[config.mk]
export PLATFORM = asap7
export DESIGN_NAME = alu_mac_sequencer
export DESIGN_NICKNAME = d
export VERILOG_FILES = /design/src/rtl/alu_mac_sequencer_pkg.sv /design/src/rtl/alu_mac_sequencer.sv
export SDC_FILE = /design/constraint.sdc
export NUM_CORES = 1
export LEC_CHECK = 0
export ABC_AREA = 1
export ABC_CLOCK_PERIOD_IN_PS = 675
export CAP_MARGIN = 20
export CORE_MARGIN = 1.2
export CORE_UTILIZATION = 40
export CORNER = BC
export CTS_CLUSTER_DIAMETER = 50
export DETAILED_ROUTE_END_ITERATION = 7
export DONT_BUFFER_PORTS = 1
export PLACE_DENSITY = 0.65
export SYNTH_ARGS = -nofsm -noshare
export SYNTH_HDL_FRONTEND = slang
export SYNTH_SLANG_ARGS = --single-unit
[constraint.sdc]
# times in ps, capacitances in fF
create_clock -name clk -period 675 [get_ports clk]
set_input_delay 0 -clock clk [delete_from_list [all_inputs] [get_ports clk]]
set_output_delay 0 -clock clk [all_outputs]
set_load 2 [all_outputs]
[src/rtl/alu_mac_sequencer_pkg.sv]
// Shared ALU opcode/word definitions and the MAC sequencer state encoding.
package alu_mac_sequencer_pkg;

  localparam int REG_WORD_LEN     = 16;
  localparam int ALU_MODE_LEN     = 4;
  localparam int SHIFT_LEN        = 4;
  localparam int MACSEQ_STATE_LEN = 2;

  localparam logic [ALU_MODE_LEN-1:0] ALU_NOP = 4'd0;
  localparam logic [ALU_MODE_LEN-1:0] ALU_MAC = 4'd6;

  typedef enum logic [MACSEQ_STATE_LEN-1:0] {
    MACSEQ_IDLE  = 2'd0,
    MACSEQ_RUN   = 2'd1,
    MACSEQ_DRAIN = 2'd2,
    MACSEQ_DONE  = 2'd3
  } macseq_state_e;

endpackage

[src/rtl/alu_mac_sequencer.sv]
// Sequences the shared ALU through an N-tap MAC loop over sample/coefficient memories.
// Latency: done rises N+1 cycles after the start-sampling edge (one pair per cycle, no bubbles).
// Backpressure: none; start is only taken in idle, abort cancels without a done pulse.
module alu_mac_sequencer
  import alu_mac_sequencer_pkg::*;
#(
  parameter int ADDR_W = 8,
  parameter int LEN_W  = 8
) (
  input  logic                    clk,
  input  logic                    rst_n,
  input  logic                    start,
  input  logic                    abort,
  input  logic [LEN_W-1:0]        len,
  input  logic [ADDR_W-1:0]       x_base,
  input  logic [ADDR_W-1:0]       h_base,
  output logic                    mem_rd_en,
  output logic [ADDR_W-1:0]       x_addr,
  output logic [ADDR_W-1:0]       h_addr,
  input  logic [REG_WORD_LEN-1:0] x_data,
  input  logic [REG_WORD_LEN-1:0] h_data,
  output logic [ALU_MODE_LEN-1:0] alu_opcode,
  output logic [REG_WORD_LEN-1:0] alu_a,
  output logic [REG_WORD_LEN-1:0] alu_b,
  output logic [REG_WORD_LEN-1:0] alu_c,
  output logic [SHIFT_LEN-1:0]    alu_shift,
  input  logic [REG_WORD_LEN-1:0] alu_out,
  output logic                    busy,
  output logic                    done,
  output logic [REG_WORD_LEN-1:0] result
);

  localparam logic [LEN_W-1:0]  LEN_ONE  = LEN_W'(1);
  localparam logic [ADDR_W-1:0] ADDR_ONE = ADDR_W'(1);

  macseq_state_e           state;
  logic [LEN_W-1:0]        len_q;
  logic [LEN_W-1:0]        idx;
  logic [REG_WORD_LEN-1:0] acc;
  logic                    rd_vld;

  // The ALU mux is only claimed while a returned pair is on x_data/h_data.
  assign alu_opcode = rd_vld ? ALU_MAC : ALU_NOP;
  assign alu_a      = rd_vld ? x_data  : '0;
  assign alu_b      = rd_vld ? h_data  : '0;
  assign alu_c      = rd_vld ? acc     : '0;
  assign alu_shift  = '0;

  always_ff @(posedge clk) begin
    if (!rst_n) begin
      state     <= MACSEQ_IDLE;
      len_q     <= '0;
      idx       <= '0;
      acc       <= '0;
      rd_vld    <= 1'b0;
      mem_rd_en <= 1'b0;
      x_addr    <= '0;
      h_addr    <= '0;
      busy      <= 1'b0;
      done      <= 1'b0;
      result    <= '0;
    end else begin
      rd_vld <= mem_rd_en;
      if (rd_vld && !abort) acc <= alu_out;

      unique case (state)
        MACSEQ_IDLE: begin
          if (start && !abort) begin
            len_q  <= len;
            idx    <= '0;
            acc    <= '0;
            x_addr <= x_base;
            h_addr <= h_base;
            busy   <= 1'b1;
            // Zero-length runs pass straight through DRAIN so done keeps the N+1 latency.
            if (len != '0) begin
              state     <= MACSEQ_RUN;
              mem_rd_en <= 1'b1;
            end else begin
              state <= MACSEQ_DRAIN;
            end
          end
        end

        MACSEQ_RUN: begin
          if (abort) begin
            state     <= MACSEQ_IDLE;
            busy      <= 1'b0;
            mem_rd_en <= 1'b0;
            rd_vld    <= 1'b0;
          end else if (idx == len_q - LEN_ONE) begin
            state     <= MACSEQ_DRAIN;
            mem_rd_en <= 1'b0;
          end else begin
            idx    <= idx + LEN_ONE;
            x_addr <= x_addr + ADDR_ONE;
            h_addr <= h_addr + ADDR_ONE;
          end
        end

        MACSEQ_DRAIN: begin
          if (abort) begin
            state  <= MACSEQ_IDLE;
            busy   <= 1'b0;
            rd_vld <= 1'b0;
          end else begin
            state  <= MACSEQ_DONE;
            busy   <= 1'b0;
            done   <= 1'b1;
            result <= rd_vld ? alu_out : acc;
          end
        end

        MACSEQ_DONE: begin
          done  <= 1'b0;
          state <= MACSEQ_IDLE;
        end

        default: state <= MACSEQ_IDLE;
      endcase
    end
  end

endmodule

# After elaboration in Yosys (flattened, before gate mapping)
# Index checks and enable logic that the tools add are counted.
# W data, S select, Z words.
dict set report classes {
  addsub 4
  n_eq_ne 11
  n_mux 38
  bitwise_logic 1
  reduce_logical 16
}
# operator count
set op_table {}
lappend op_table {{$mux W16} 7}
lappend op_table {{$mux W8} 9}
lappend op_table {{$pmux W8 S2} 3}
lappend op_table {{$add A8 B1 Y8 const B} 3}
lappend op_table {{$ne A2 B2 Y1 const B} 6}
lappend op_table {{$mux W2} 5}
lappend op_table {{$mux W1} 9}
lappend op_table {{$eq A8 B8 Y1} 1}
lappend op_table {{$pmux W2 S4} 1}
lappend op_table {{$reduce_and A2 Y1} 4}
lappend op_table {{$reduce_and A4 Y1} 2}
lappend op_table {{$reduce_bool A8 Y1} 1}
lappend op_table {{$sub A8 B1 Y8 const B} 1}
lappend op_table {{$eq A2 B2 Y1 const B} 2}
lappend op_table {{$pmux W1 S2} 2}
lappend op_table {{$reduce_bool A2 Y1} 2}
lappend op_table {{$mux W3} 1}
lappend op_table {{$ne A3 B3 Y1 const B} 1}
lappend op_table {{$pmux W1 S3} 1}
lappend op_table {{$reduce_and A3 Y1} 1}
lappend op_table {{$reduce_bool A3 Y1} 1}
lappend op_table {{$eq A2 B1 Y1 const B} 1}
lappend op_table {{$logic_and A1 B1 Y1} 2}
lappend op_table {{$logic_not A2 Y1} 1}
lappend op_table {{other kinds (3)} 3}
dict set report word_totals {
  ff_bits 70
  in_bits 76
  out_inout_bits 91
  elab_cells 81
}

# Depth between registers and ports, before layout
# Gate-level depths: netlist (run 1).
dict set report depth {
  depth_word 5
  ltp_mapped 14
  mapped_depth_nobuf 12
}

# Worst setup path before layout (run 1)
# OpenSTA, ideal clock, no wires.
dict set report synth_timing {
  path_type {register -> register}
  start {register len_q[2]}
  end {register h_addr[0]}
  setup_time_ps 15.4
  arrival_time_ps 226.8
  path_slack_ps 432.9
  path_stages_with_launch 12
  n_path_buf 1
  path_cell_list {DFFHQNx1 > INVx2 > NOR2x2 > NAND2x2 > XOR2x1 > XOR2x1 > NOR3x2 > INVx3 > AOI21x1 > BUFx6f > AND2x4 > NOR2x2}
}
dict set report synth_between {
  elab_chain_len 4
}
# element line_no
set synth_rtl {}
lappend synth_rtl {{start, declared} alu_mac_sequencer.sv:37} ;# logic [LEN_W-1:0] len_q;
lappend synth_rtl {{start signal, assigned} alu_mac_sequencer.sv:69} ;# len_q <= len;
lappend synth_rtl {{$sub A8 B1 Y8} alu_mac_sequencer.sv:91} ;# end else if (idx == len_q - LEN_ONE) begin
lappend synth_rtl {{$eq A8 B8 Y1} alu_mac_sequencer.sv:91}
lappend synth_rtl {{$ne A2 B2 Y1 (no source line)} --}
lappend synth_rtl {{$reduce_and A4 Y1 (no source line)} --}
lappend synth_rtl {{end signal, assigned} alu_mac_sequencer.sv:73} ;# h_addr <= h_base;
lappend synth_rtl {{end signal, assigned} alu_mac_sequencer.sv:97} ;# h_addr <= h_addr + ADDR_ONE;
lappend synth_rtl {{end, declared} alu_mac_sequencer.sv:19} ;# output logic [ADDR_W-1:0] h_addr,
# Every way passes these cells.
# A chain may end at the register's enable or synchronous reset.

# Worst setup path in the final report (run 1)
dict set report layout_timing {
  start {register rd_vld}
  end {register acc[10]}
}
dict set report layout_between {
  elab_chain_len 4
}
# element line_no
set layout_rtl {}
lappend layout_rtl {{start, declared} alu_mac_sequencer.sv:40} ;# logic rd_vld;
lappend layout_rtl {{start signal, assigned} alu_mac_sequencer.sv:63} ;# rd_vld <= mem_rd_en;
lappend layout_rtl {{$logic_and A1 B1 Y1 (*)} alu_mac_sequencer.sv:64} ;# if (rd_vld && !abort) acc <= alu_out;
lappend layout_rtl {{$mux W16 (*)} alu_mac_sequencer.sv:64}
lappend layout_rtl {{$mux W16} alu_mac_sequencer.sv:68} ;# if (start && !abort) begin
lappend layout_rtl {{$mux W16 (*)} alu_mac_sequencer.sv:66} ;# unique case (state)
lappend layout_rtl {{end signal, assigned} alu_mac_sequencer.sv:64}
lappend layout_rtl {{end, declared} alu_mac_sequencer.sv:39} ;# logic [REG_WORD_LEN-1:0] acc;
# Mark *: on every way between the ends. The rest lies on a longest branch, timed or not.

==> results of run 1 <==
## layout by cell type (no fill, tap or decap)
cell and n:
NOR3x2 1, NAND2x2 3, NOR2x2 18, AND3x2 1, AND2x2 73, XOR2x1 2, AND3x1 27, BUFx3 1
INVx2 3, AND2x4 17, BUFx12 2, AND4x1 1, NOR3x1 1, NAND2x1 53, BUFx4 9, AO21x1 38
TIELOx1 6, INVx1 79, XNOR2x2 4, BUFx10 1, BUFx2 118, AOI21x1 13, OA21x2 32, NAND3x1 1
NAND3x2 1, OR2x2 1, BUFx24 1, OA211x2 17, XOR2x2 18, DFFHQNx1 70, OAI21x1 31, AO32x1 1
NOR2x1 46, INVx3 2
## sequential cells by signal, indices dropped and copies added (netlist names), 2 cells and up
register / cells
len_q: 8
state: 2
x_addr: 8
h_addr: 8
result: 16
acc: 16
idx: 8
## metal layers
metal | vias to the layer above | track usage
M6 | 0 | 0
M1 | 2020 | -
M5 | 0 | 0.0398
M7 | - | 0
M2 | 2502 | 0.161
M4 | 132 | 0.0295
M3 | 287 | 0.149
## power breakdown
part           internal [mW]  switching (mW)  leakage, nW
Combinational         0.0588          0.0563         41.0
Sequential             0.166         0.00871         11.5
Clock                 0.0776          0.0575         1.78
Total                  0.302           0.123         54.2
## area by class of cell
type	count	area, um2	area share
inverters	83	3.70	0.0464
clock inverters	1	0.0729	0.000913
well taps	96	2.80	0.0351
clock buffers	15	2.04	0.0256
multi-input cells	400	41.8	0.524
tie cells	6	0.262	0.00329
repair buffers	117	8.68	0.109
flip-flops and latches	70	20.4	0.256
## critical path, cell delays in order, from the launching register on
cell and delay, ps:
DFFHQNx1 95, INVx2 113, NAND2x1 100, AO21x1 25, AND2x2 15
## cells by family after synthesis
kind of cell / count (synthesis) / synth area share
other cells: 1 / 0.000631
xor+xnor: 24 / 0.0559
compound gates: 132 / 0.199
flops: 70 / 0.294
buf+inv: 123 / 0.102
simple gates: 244 / 0.348
## worst paths after layout
kind,start,end,slack [ps],cells past startpoint
min,alu_out[13],acc[13]$_SDFF_PN0_,2,5
min reg2reg,idx[5]$_SDFFE_PN0P_,idx[5]$_SDFFE_PN0P_,43,1
max,rd_vld$_SDFF_PN0_,acc[10]$_SDFF_PN0_,305,4
max reg2reg,rd_vld$_SDFF_PN0_,acc[10]$_SDFF_PN0_,305,4
## stage by stage
step / setup WS, ps / power [mW] / std cells / area (um2) / hold WS [ps]
after global routing: 294 / 0.436 / 788 / 79.8 / 0.518
final: 305 / 0.425 / 788 / 79.8 / 2.47
after detailed placement: 309 / 0.274 / 657 / 69.3 / 5.83
after global placement: 315 / 0.272 / 656 / 69.1 / 5.74
after CTS: 309 / 0.426 / 787 / 79.7 / 0.135
after floorplan: 433 / 0.273 / 599 / 69.6 / 5.57
## repair_timing
item,4_1_cts,5_1_grt
hold buffers,114,1
setup buffers,0,0
hold endpoints to repair,70,1
==> out/results.txt, run 1 <==
The run finished with clean final reports. For this block, the initial DRC count from the detailed router was 89. Worst min-delay path category: input port to flop. Measured along the x axis, the die boundary spans 15.6 um. The share of synthesized area occupied by flip-flops and latches was 0.294.

After synthesis, the cell types taking the most area are DFFHQNx1, AND2x2, NAND2x1. The post-synthesis async set-or-reset flop share was 0. The clock passes through at most 2 buffers. The average cell area after synthesis was 0.117 um2. The maximum ir drop on the vdd rail is 1590 uV, and the highest net fanout along the worst path is 83. The final clock period utilization by the worst path works out to 0.548. Signal routing reaches up to M5. Data on the critical path arrives at its endpoint at 410 ps.

STA classifies the critical path startpoint as a flop. Counting the buffers created by CTS gives 9. The die covers 242 um2. In this run, synthesis produced a sequential element count of 70.

Synthesis produced 594 cells. The run gives 0.0772 as the global-route usage over all layers. The worst setup path is captured at a flop. The floorplan die height came out at 15.6 um.

The number of antenna cells inserted was 0. For the pin with the worst max-slew slack, the measured transition is 253 ps. Once detailed placement completed, the half-perimeter wirelength came to 1.16 mm.

After the last flow step, the layout net total stands at 763. The routed layout has 4941 vias. The final cell utilization of the core was 0.469; the distinct cell type count of the synthesized netlist was 30.

The cell type contributing the most total cell area after synthesis was DFFHQNx1. The clock drives 70 sinks. Most common cell in the netlist: INVx1.

Among all flip-flop cells after synthesis, the most frequent one is DFFHQNx1. The detail route stage leaves a number of antenna-violating nets equal to 0. Clock-pin slew was measured on the worst setup and hold paths at 17 ps.

Derived from the worst setup path, the maximum achievable clock frequency is 2700 MHz. For the worst setup path, the data required time is 715 ps. The first detailed-routing pass took 4 iterations. For this design the static power due to leakage is 54.2 nW. For this run, design rule violations remaining after detail routing come to 0.

The number of rows in the core area is 48. The tools report the wire length on M2 as 594 um. Via count of the first global-routing pass: 4752.

The commonest cells after synthesis are INVx1, AND2x2, DFFHQNx1, NAND2x1, NOR2x1. In this run the tool buffered the top-level ports with 0 buffer cells. The worst setup path is of the flop to flop kind. Across the run, the number of max-cap violations was 0. The top cell type's share of synthesized area is 0.294, and the maximum number of pins on one net before global-route repair is 84. The total overflow left after global routing is 0.

After layout, the minimum clock period comes to 370 ps. CTS built an H-tree with a depth of 3. The M3 routed wirelength was 718 um.

Number of inserted filler cells in the final layout: 876. Setup violations remaining at the end of the flow were counted as 0. 167 I/O pins were placed. The headroom to the max-slew limit came out at 0.210. The fraction of layout cells with a size suffix above 1 is 0.467, and the mean number of vias per cell is 6.27. The congestion estimate from routability-driven global placement came to 0.579.

Relative to the synthesized area, the layout overhead comes to 15.1%. The post-detailed-route wirelength per cell is 1.97 um, and the combined area of all synthesized cells is 69.4 um2. Adding up every negative setup slack in the final design gives 0 ps.

At the later pin of the worst-skew pair, clock insertion delay measures 47 ps. For this block, the routed nets add up to 1.55 mm of wire. The final count of pins violating max slew was 0. CTS placed an instance of BUFx4 at the clock tree root. The starting utilization of the core area is 0.408, and the power density normalized to cell area is 5320 nW/um2.

Setup repair after global routing left no endpoint under its margin. For the wire length of the first global-routing pass, the log shows 2.40 mm. For the count of synthesis-stage warnings from yosys, the log shows 1.

The number of gates resized after CTS was 0. The core region is 170 um2. Clock skew on the completed layout was measured at 2.75 ps. TritonCTS built the clock tree.

M4 routed wirelength: 122 um. The tools report the number of hold violations in the final report as 0.
Power figures use the tool's default switching activity.
==> run 2: changes to the inputs <==
ABC_CLOCK_PERIOD_IN_PS = 380   (was 675)
clock period = 380 ps   (was 675 ps; I/O delays follow)
==> run 2 against run 1 <==
Effect of this change:
- clock skew is 0.14 ps higher
- worst setup slack worse by 230 ps
- combinational power grew 78%
- clock-buffer cell count is 4 lower
- final cell count increased by 0.38%
- global-route usage grew 0.098 points
- clock power rose by 54%
- wire length rose by 0.39%
- sequential power is 77% higher
- core utilization decreased by 0.077 points
- register-to-register slack lost 230 ps
- power increased by 70%
- largest cell class unchanged
- largest power group unchanged
==> out/results.txt, run 2 (synthesized netlist as in run 1, its figures left out) <==
Setup repair after global routing left no endpoint under its margin. The worst stage delay on the critical path is 76 ps, and the required time at the endpoint of the critical path is 422 ps. The logs give 0 for the number of setup violations in the final report and 61 for the maximum number of pins on one net before global-route repair. The global-route congestion overflow total is 0, and the sequential cell fraction of total power is 0.427. In this run the power spent charging and discharging nets is 0.224 mW. For the overall die area, the log shows 242 um2. The maximum operating frequency was 3240 MHz; the I/O pin count was 167. The setup slack of the most critical reg-to-reg path is 72 ps, and the count of input and output buffers is 0.

The run finished with clean final reports. Of all nets on the critical path, the largest fanout is 24. For the number of detailed-route iterations in the first pass, the log shows 3. Clock tree synthesis inserted a total of 9 buffers. Summed over all failing endpoints, the final setup total negative slack is 0 ps. The floorplan has 48 rows. The startpoint identified for the worst register-to-register timing path is state[1]$_SDFFE_PN0P_.

The worst setup path is launched from a flop. The cell occurring most often along the worst timing path was INVx1. The slowest cell on the critical path was INVx1. The final layout contains routed wiring with a total length of 1.56 mm. The hold path startpoint is alu_out[1].

After detailed routing, the number of vias per cell comes to 6.34. The final clock period utilization by the worst path was 0.811. Cell internal power was estimated by the tool at 0.497 mW. Data on the critical path arrives at its endpoint at 350 ps. The kind of end point of the critical path was a flop. The run gives 4891 as the via count of the first global-routing pass.

The repair_antennas step left the layout with diodes totalling 0. The wire length of the first global-routing pass is 2.45 mm. Leaving out fill and tap cells, the most frequent cells in the layout are BUFx2, INVx1, AND2x2.

The number of H-tree levels is 3. The worst hold path belongs to the class input port to flop. The cell chosen for the clock root is BUFx4.

The run gives 71 as the DRC marker count from the first detailed-route iteration. The tools report the relative contribution of combinational cells to total power as 0.285. Measured in cells, the most critical reg-to-reg path has a length of 8. The tools report the headroom to the max-slew limit as 0.397. For the relative contribution of the clock network to total power, the log shows 0.288. The detail route stage leaves a number of antenna-violating nets equal to 0. Compared with the post-synthesis result, the final layout area differs by 14.9%. The number of hold violations in the final report is 0. Leaving out fill and tap cells, the most frequent cell in the layout is BUFx2. By startpoint and endpoint, the worst setup path is classified as flop to flop.

The tree built by TritonCTS fans out to 70 sinks. The critical path contains buffers and inverters numbering 4 combined. Counting instances, the worst hold path has a depth of 5.

The final count of pins violating max slew was 0. The number of placed cells counting well taps is 658, and the net total in the final layout is 767. In the final layout, the registers with the most flip-flops are acc (16), result (16). The path with the worst hold slack has its endpoint at acc[1]$_SDFF_PN0_. After clock tree synthesis, the clock-pin slew on the worst setup and hold paths is 18 ps.

TritonCTS built the clock tree. The post-route non-filler standard cell count was 791. For this run, design rule violations remaining after detail routing come to 0. Once the clock tree was built, the setup fixing pass inserted 0 buffers. The leakage power total was 54.1 nW; the worst-skew pair later-pin latency was 48 ps.

Width of the die: 15.6 um. The run gives 2.89 ps as the post-route clock skew. The power density normalized to cell area was 9050 nW/um2; the post-detailed-route wirelength per cell was 1.97 um. The finished cells cover 79.7 um2. Detailed placement ended at an HPWL of 1.16 mm. The tools report the max-capacitance violation count as 0.

The global-route usage over all layers is 0.0782, and the starting utilization of the core area is 0.408. For this block, the via count after detailed routing is 5011. The number of buffers between clock root and the deepest sink was 2. At the end of routability-driven placement, the weighted congestion stood at 0.583. The region available for standard cell placement spans 170 um2.

The post-detailed-placement cell area was 69.3 um2; the maximum ir drop on the vdd rail was 2120 uV. The switching power share of the total is 0.311. The fraction of layout cells with a size suffix above 1 is 0.469. The shortest period the worst path allows works out to 308 ps. The signal on the critical path passes through INVx1, NOR2x1, INVx1, AND2x2, INVx1, AO32x1, AND4x1, BUFx2. The floorplan die height works out to 15.6 um.

Actual transition at the worst max-transition pin: 193 ps. The worst register-to-register path ends at state[1]$_SDFFE_PN0P_. Among cell families on the critical path, the largest total delay comes from buffers and inverters.
==> run 2: worst max-delay path by stage <==
stage / startpoint / end / slack (ps) / cells past startpoint
after floorplan: len_q[2]$_SDFFE_PN0P_ / h_addr[0]$_SDFFE_PN0P_ / 138 / 11
after global placement: state[1]$_SDFFE_PN0P_ / state[1]$_SDFFE_PN0P_ / 91 / 7
after detailed placement: state[1]$_SDFFE_PN0P_ / state[1]$_SDFFE_PN0P_ / 83 / 7
after CTS: state[1]$_SDFFE_PN0P_ / state[1]$_SDFFE_PN0P_ / 74 / 8
after global routing: state[1]$_SDFFE_PN0P_ / state[1]$_SDFFE_PN0P_ / 57 / 8
final: state[1]$_SDFFE_PN0P_ / state[1]$_SDFFE_PN0P_ / 72 / 8
==> run 2: per-layer routing <==
layer	GRT usage	routed length, um	vias up
M7	0	0	-
M6	0	0	0
M5	0.0356	108	0
M4	0.0362	143	128
M3	0.152	735	294
M2	0.159	568	2562
M1	-	-	2027
==> run 2: layout make-up <==
cell class	count	area (um2)
Clock inverter	4	0.350
Tie cell	6	0.262
Sequential cell	70	20.4
Clock buffer	11	1.39
Timing Repair Buffer	121	8.92
Tap cell	96	2.80
Inverter	83	3.70
Fill cell	896	90.4
Multi-Input combinational cell	400	41.8
==> run 2: power groups by stage <==
| stage | Clock, mW | Combinational [mW] | Sequential [mW] |
|---|---|---|---|
| 6_report | 0.208 | 0.205 | 0.308 |
| 3_5_place_dp | 0 | 0.167 | 0.318 |
| 2_1_floorplan | 0 | 0.170 | 0.315 |
| 5_1_grt | 0.219 | 0.214 | 0.309 |
| 3_3_place_gp | 0 | 0.165 | 0.318 |
| 4_1_cts | 0.210 | 0.204 | 0.308 |
==> run 2: worst min-delay path: cells and delay by family <==
family,cells,cell delay [ps]
simple gates,2,26
buf+inv,2,24
compound gates,1,12
==> run 2: per-stage QoR <==
stage	utilization	power, mW	worst slack (ps)	hold slack (ps)
3_5_place_dp	0.408	0.485	83.0	5.87
2_1_floorplan	-	0.485	138	5.57
5_1_grt	0.469	0.742	57.1	0.164
4_1_cts	0.468	0.723	74.1	0.0165
3_3_place_gp	0.408	0.484	91.0	5.78
6_report	0.469	0.721	71.8	1.42
==> run 2: timing repair <==
action	CTS	global route
endpoints found under the hold margin	70	2
hold buffers	116	2
resized for setup	0	0
endpoints found under the setup margin	0	0
==> run 3: changes to the inputs <==
ABC_CLOCK_PERIOD_IN_PS = 250   (was 380)
PLACE_DENSITY = 0.67   (was 0.65)
clock period = 250 ps   (was 380 ps; I/O delays follow)
==> run 3 against run 2 <==
Effect of this change:
- hold slack gained 0.29 ps
- core utilization increased by 2.0 points
- sequential share of layout area decreased by 0.99 points
- register-to-register slack got worse by 71 ps
- combinational power grew 62%
- power is 60% higher
- wire length fell by 1.0%
- global-route usage decreased by 0.12 points
- worst setup slack lost 71 ps
- cell area up 4.2%
- sequential cell count unchanged
- sequential power rose by 51%
- critical endpoint is now idx[3]$_SDFFE_PN0P_
==> out/results.txt, run 3 (synthesized netlist as in run 1, its figures left out) <==
The flow ran to the end, and the final reports show no timing, DRC or antenna violations. No sink is reached through more buffers than the 2 on the longest clock path. TritonCTS buffer count: 9. Input and output buffers added on the ports amount to 0. Setup slack of the most critical reg-to-reg path: 0.9 ps. The count of cells in the finished layout, fillers not included, comes to 822. The beginning of the critical path was len_q[0]$_SDFFE_PN0P_. The internal power summed over all cells is 0.797 mW, and the number of detailed-route iterations in the first pass is 3. The tools report the cell chosen for the clock root as BUFx4. The maximum number of pins on one net before global-route repair was 48; the worst stage delay on the critical path was 51 ps. The logs give 0.408 for the starting utilization of the core area and 0 for the antenna violation net count after detailed routing. The floorplan die height came out at 15.6 um. Dividing the detail-routed wire length by the instance count gives 1.87 um. The core region is 170 um2. The maximum ir drop on the vdd rail was 3300 uV; the number of H-tree levels was 3. The signal on the critical path passes through BUFx6f, NAND3x2, OR2x2, NAND2x1, XOR2x2, NAND2x1, NOR3x2, INVx3, AOI21x1, BUFx3, BUFx6f, AND2x4, NOR2x2. The headroom to the max-slew limit was 0.438; the post-route worst setup slack was 0.881 ps. Clock-pin slew was measured on the worst setup and hold paths at 19 ps.

The number of rows in the core area is 48, and the final total negative setup slack is 0 ps. In the final layout, the registers with the most flip-flops are acc (16), result (16). In this run, the number of DRC markers left after iteration 0 of detailed routing was 69.

Summed over all nets, wire length on M3 after detailed routing comes to 709 um. The most common library cell in the layout ignoring fill and taps was BUFx2. The run gives -3.26 ps as the pre-CTS setup slack.

In this run the critical register-to-register path is captured at idx[3]$_SDFFE_PN0P_. Switching power share of the total: 0.308. The global routing M4 resource utilization is 0.0248.

The highest net fanout along the worst path was 8. The congestion estimate from routability-driven global placement came to 0.563. In this run the power spent charging and discharging nets is 0.355 mW.

The global routing M2 resource utilization was 0.168; the via count of the first global-routing pass was 4958. In this run the count of I/O pins placed on the die edge is 167. The tools report the global-route usage over all layers as 0.0770. The kind of start point of the critical path is a flop. The final clock period utilization by the worst path works out to 0.996. The tools report the number of hold violations in the final report as 0.

The depth of the most critical reg-to-reg path is 13. In the detailed route, the total length drawn on M4 is 129 um. For this run, the post-layout net count is 797. Across all layers, the routed design uses 5200 vias.

The final count of pins violating max slew came out at 0. For the final database, setup skew stands at 2.78 ps. In this run the critical register-to-register path is launched from len_q[0]$_SDFFE_PN0P_. The shortest period the worst path allows came out at 249 ps. The setup path with the least slack is of type flop to flop.

For the pin with the worst max-slew slack, the measured transition is 180 ps. Data on the critical path is required at its endpoint by 289 ps. The HPWL after detailed placement is 1.16 mm. The first global-routing pass estimated 2.42 mm of wire. The number of antenna cells inserted is 0.

For this run the aggregate overflow at the end of global routing stands at 0. Including well taps, the total number of placed cells is 679. Data arrives at the worst endpoint at 288 ps. The relative area change from synthesis to final layout was 19.7%; the count of clock tree sinks was 70.

TritonCTS built the clock tree. The tools report the leakage power total as 58.3 nW. The logs give 0.404 for the sequential cell fraction of total power and 0 for the number of setup violations in the final report. On the critical path, the stage with the largest delay is an instance of DFFHQNx2.

The kind of end point of the critical path was a flop. Setup repair after global routing could not meet its margin everywhere. The path class of the tightest hold or removal check is input port to flop.

The width of the die is 15.6 um, and the max-capacitance violation count is 0. Timing would allow up to 4010 MHz. The overall die area was 242 um2.

At the later pin of the worst-skew pair, clock insertion delay measures 48 ps. Global-route M3 utilization: 0.149. For this design the ratio of total power to cell area is 13900 nW/um2.

Summed over all layers, the routed wires come to 1.54 mm. For the relative contribution of the clock network to total power, the log shows 0.308. For this run, design rule violations remaining after detail routing come to 0. Fraction of layout cells with a size suffix above 1: 0.494. In the layout the commonest cells are BUFx2, INVx1, AND2x2. Relative contribution of combinational cells to total power: 0.289. Final hold analysis gives a worst-case slack of 1.71 ps. The final cell utilization of the core is 0.488.

Capturing element of the worst setup path: idx[3]$_SDFFE_PN0P_. Mean number of vias per cell: 6.33. After global routing, the most crowded layer is M2. The wire length on M2 came out at 599 um.
[run 3: metrics by stage]
step	area, um2	total power, mW
after floorplan	69.6	0.738
after global placement	71.4	0.747
after detailed placement	71.4	0.750
after CTS	82.3	1.15
after global routing	83.0	1.18
final	83.0	1.15
[run 3: repair_timing]
action | in CTS | in global routing
gates cloned | 0 | 1
endpoints found under the hold margin | 70 | 0
endpoints found under the setup margin | 6 | 18
pin swaps | 0 | 6
setup buffers | 0 | 5
hold buffers | 121 | 0
resized for setup | 1 | 5
[run 3: final cells by class]
class | count | area (um2)
sequential | 70 | 20.4
tie | 6 | 0.262
inverter | 83 | 3.70
clock inverter | 5 | 0.452
fill | 804 | 87.1
timing repair buffer | 151 | 11.9
tap | 96 | 2.80
clock buffer | 11 | 1.59
multi-input combinational | 400 | 41.9
[run 3: critical path: cells and delay by family (launching register included)]
| family | cells | cell delay (ps) |
|---|---|---|
| AOI/OAI and AO/OA | 1 | 14 |
| buffers and inverters | 4 | 60 |
| and+or+nand+nor | 7 | 92 |
| DFF | 1 | 51 |
| xor gates and xnor gates | 1 | 20 |
[run 3: worst min-delay path by stage]
stage	start	end	slack, ps	cells past startpoint
floorplan	len[6]	len_q[6]$_SDFFE_PN0P_	6	1
global placement	len[2]	len_q[2]$_SDFFE_PN0P_	6	1
detailed placement	len[3]	len_q[3]$_SDFFE_PN0P_	6	1
CTS	alu_out[8]	acc[8]$_SDFF_PN0_	0.2	5
global route	alu_out[8]	acc[8]$_SDFF_PN0_	0.5	5
finish	alu_out[1]	result[1]$_SDFFE_PN0P_	2	5
[run 3: power by group through the flow]
stage,clock network [mW],logic (mW),registers [mW]
floorplan,0,0.259,0.479
global placement,0,0.266,0.481
detailed placement,0,0.269,0.481
CTS,0.358,0.326,0.465
global route,0.371,0.346,0.466
finish,0.355,0.333,0.465
[run 3: metal layers]
metal | vias to the layer above | share of wire
M5 | 0 | 0.066
M4 | 118 | 0.084
M6 | 0 | 0
M1 | 2089 | -
M7 | - | 0
M2 | 2677 | 0.39
M3 | 316 | 0.46
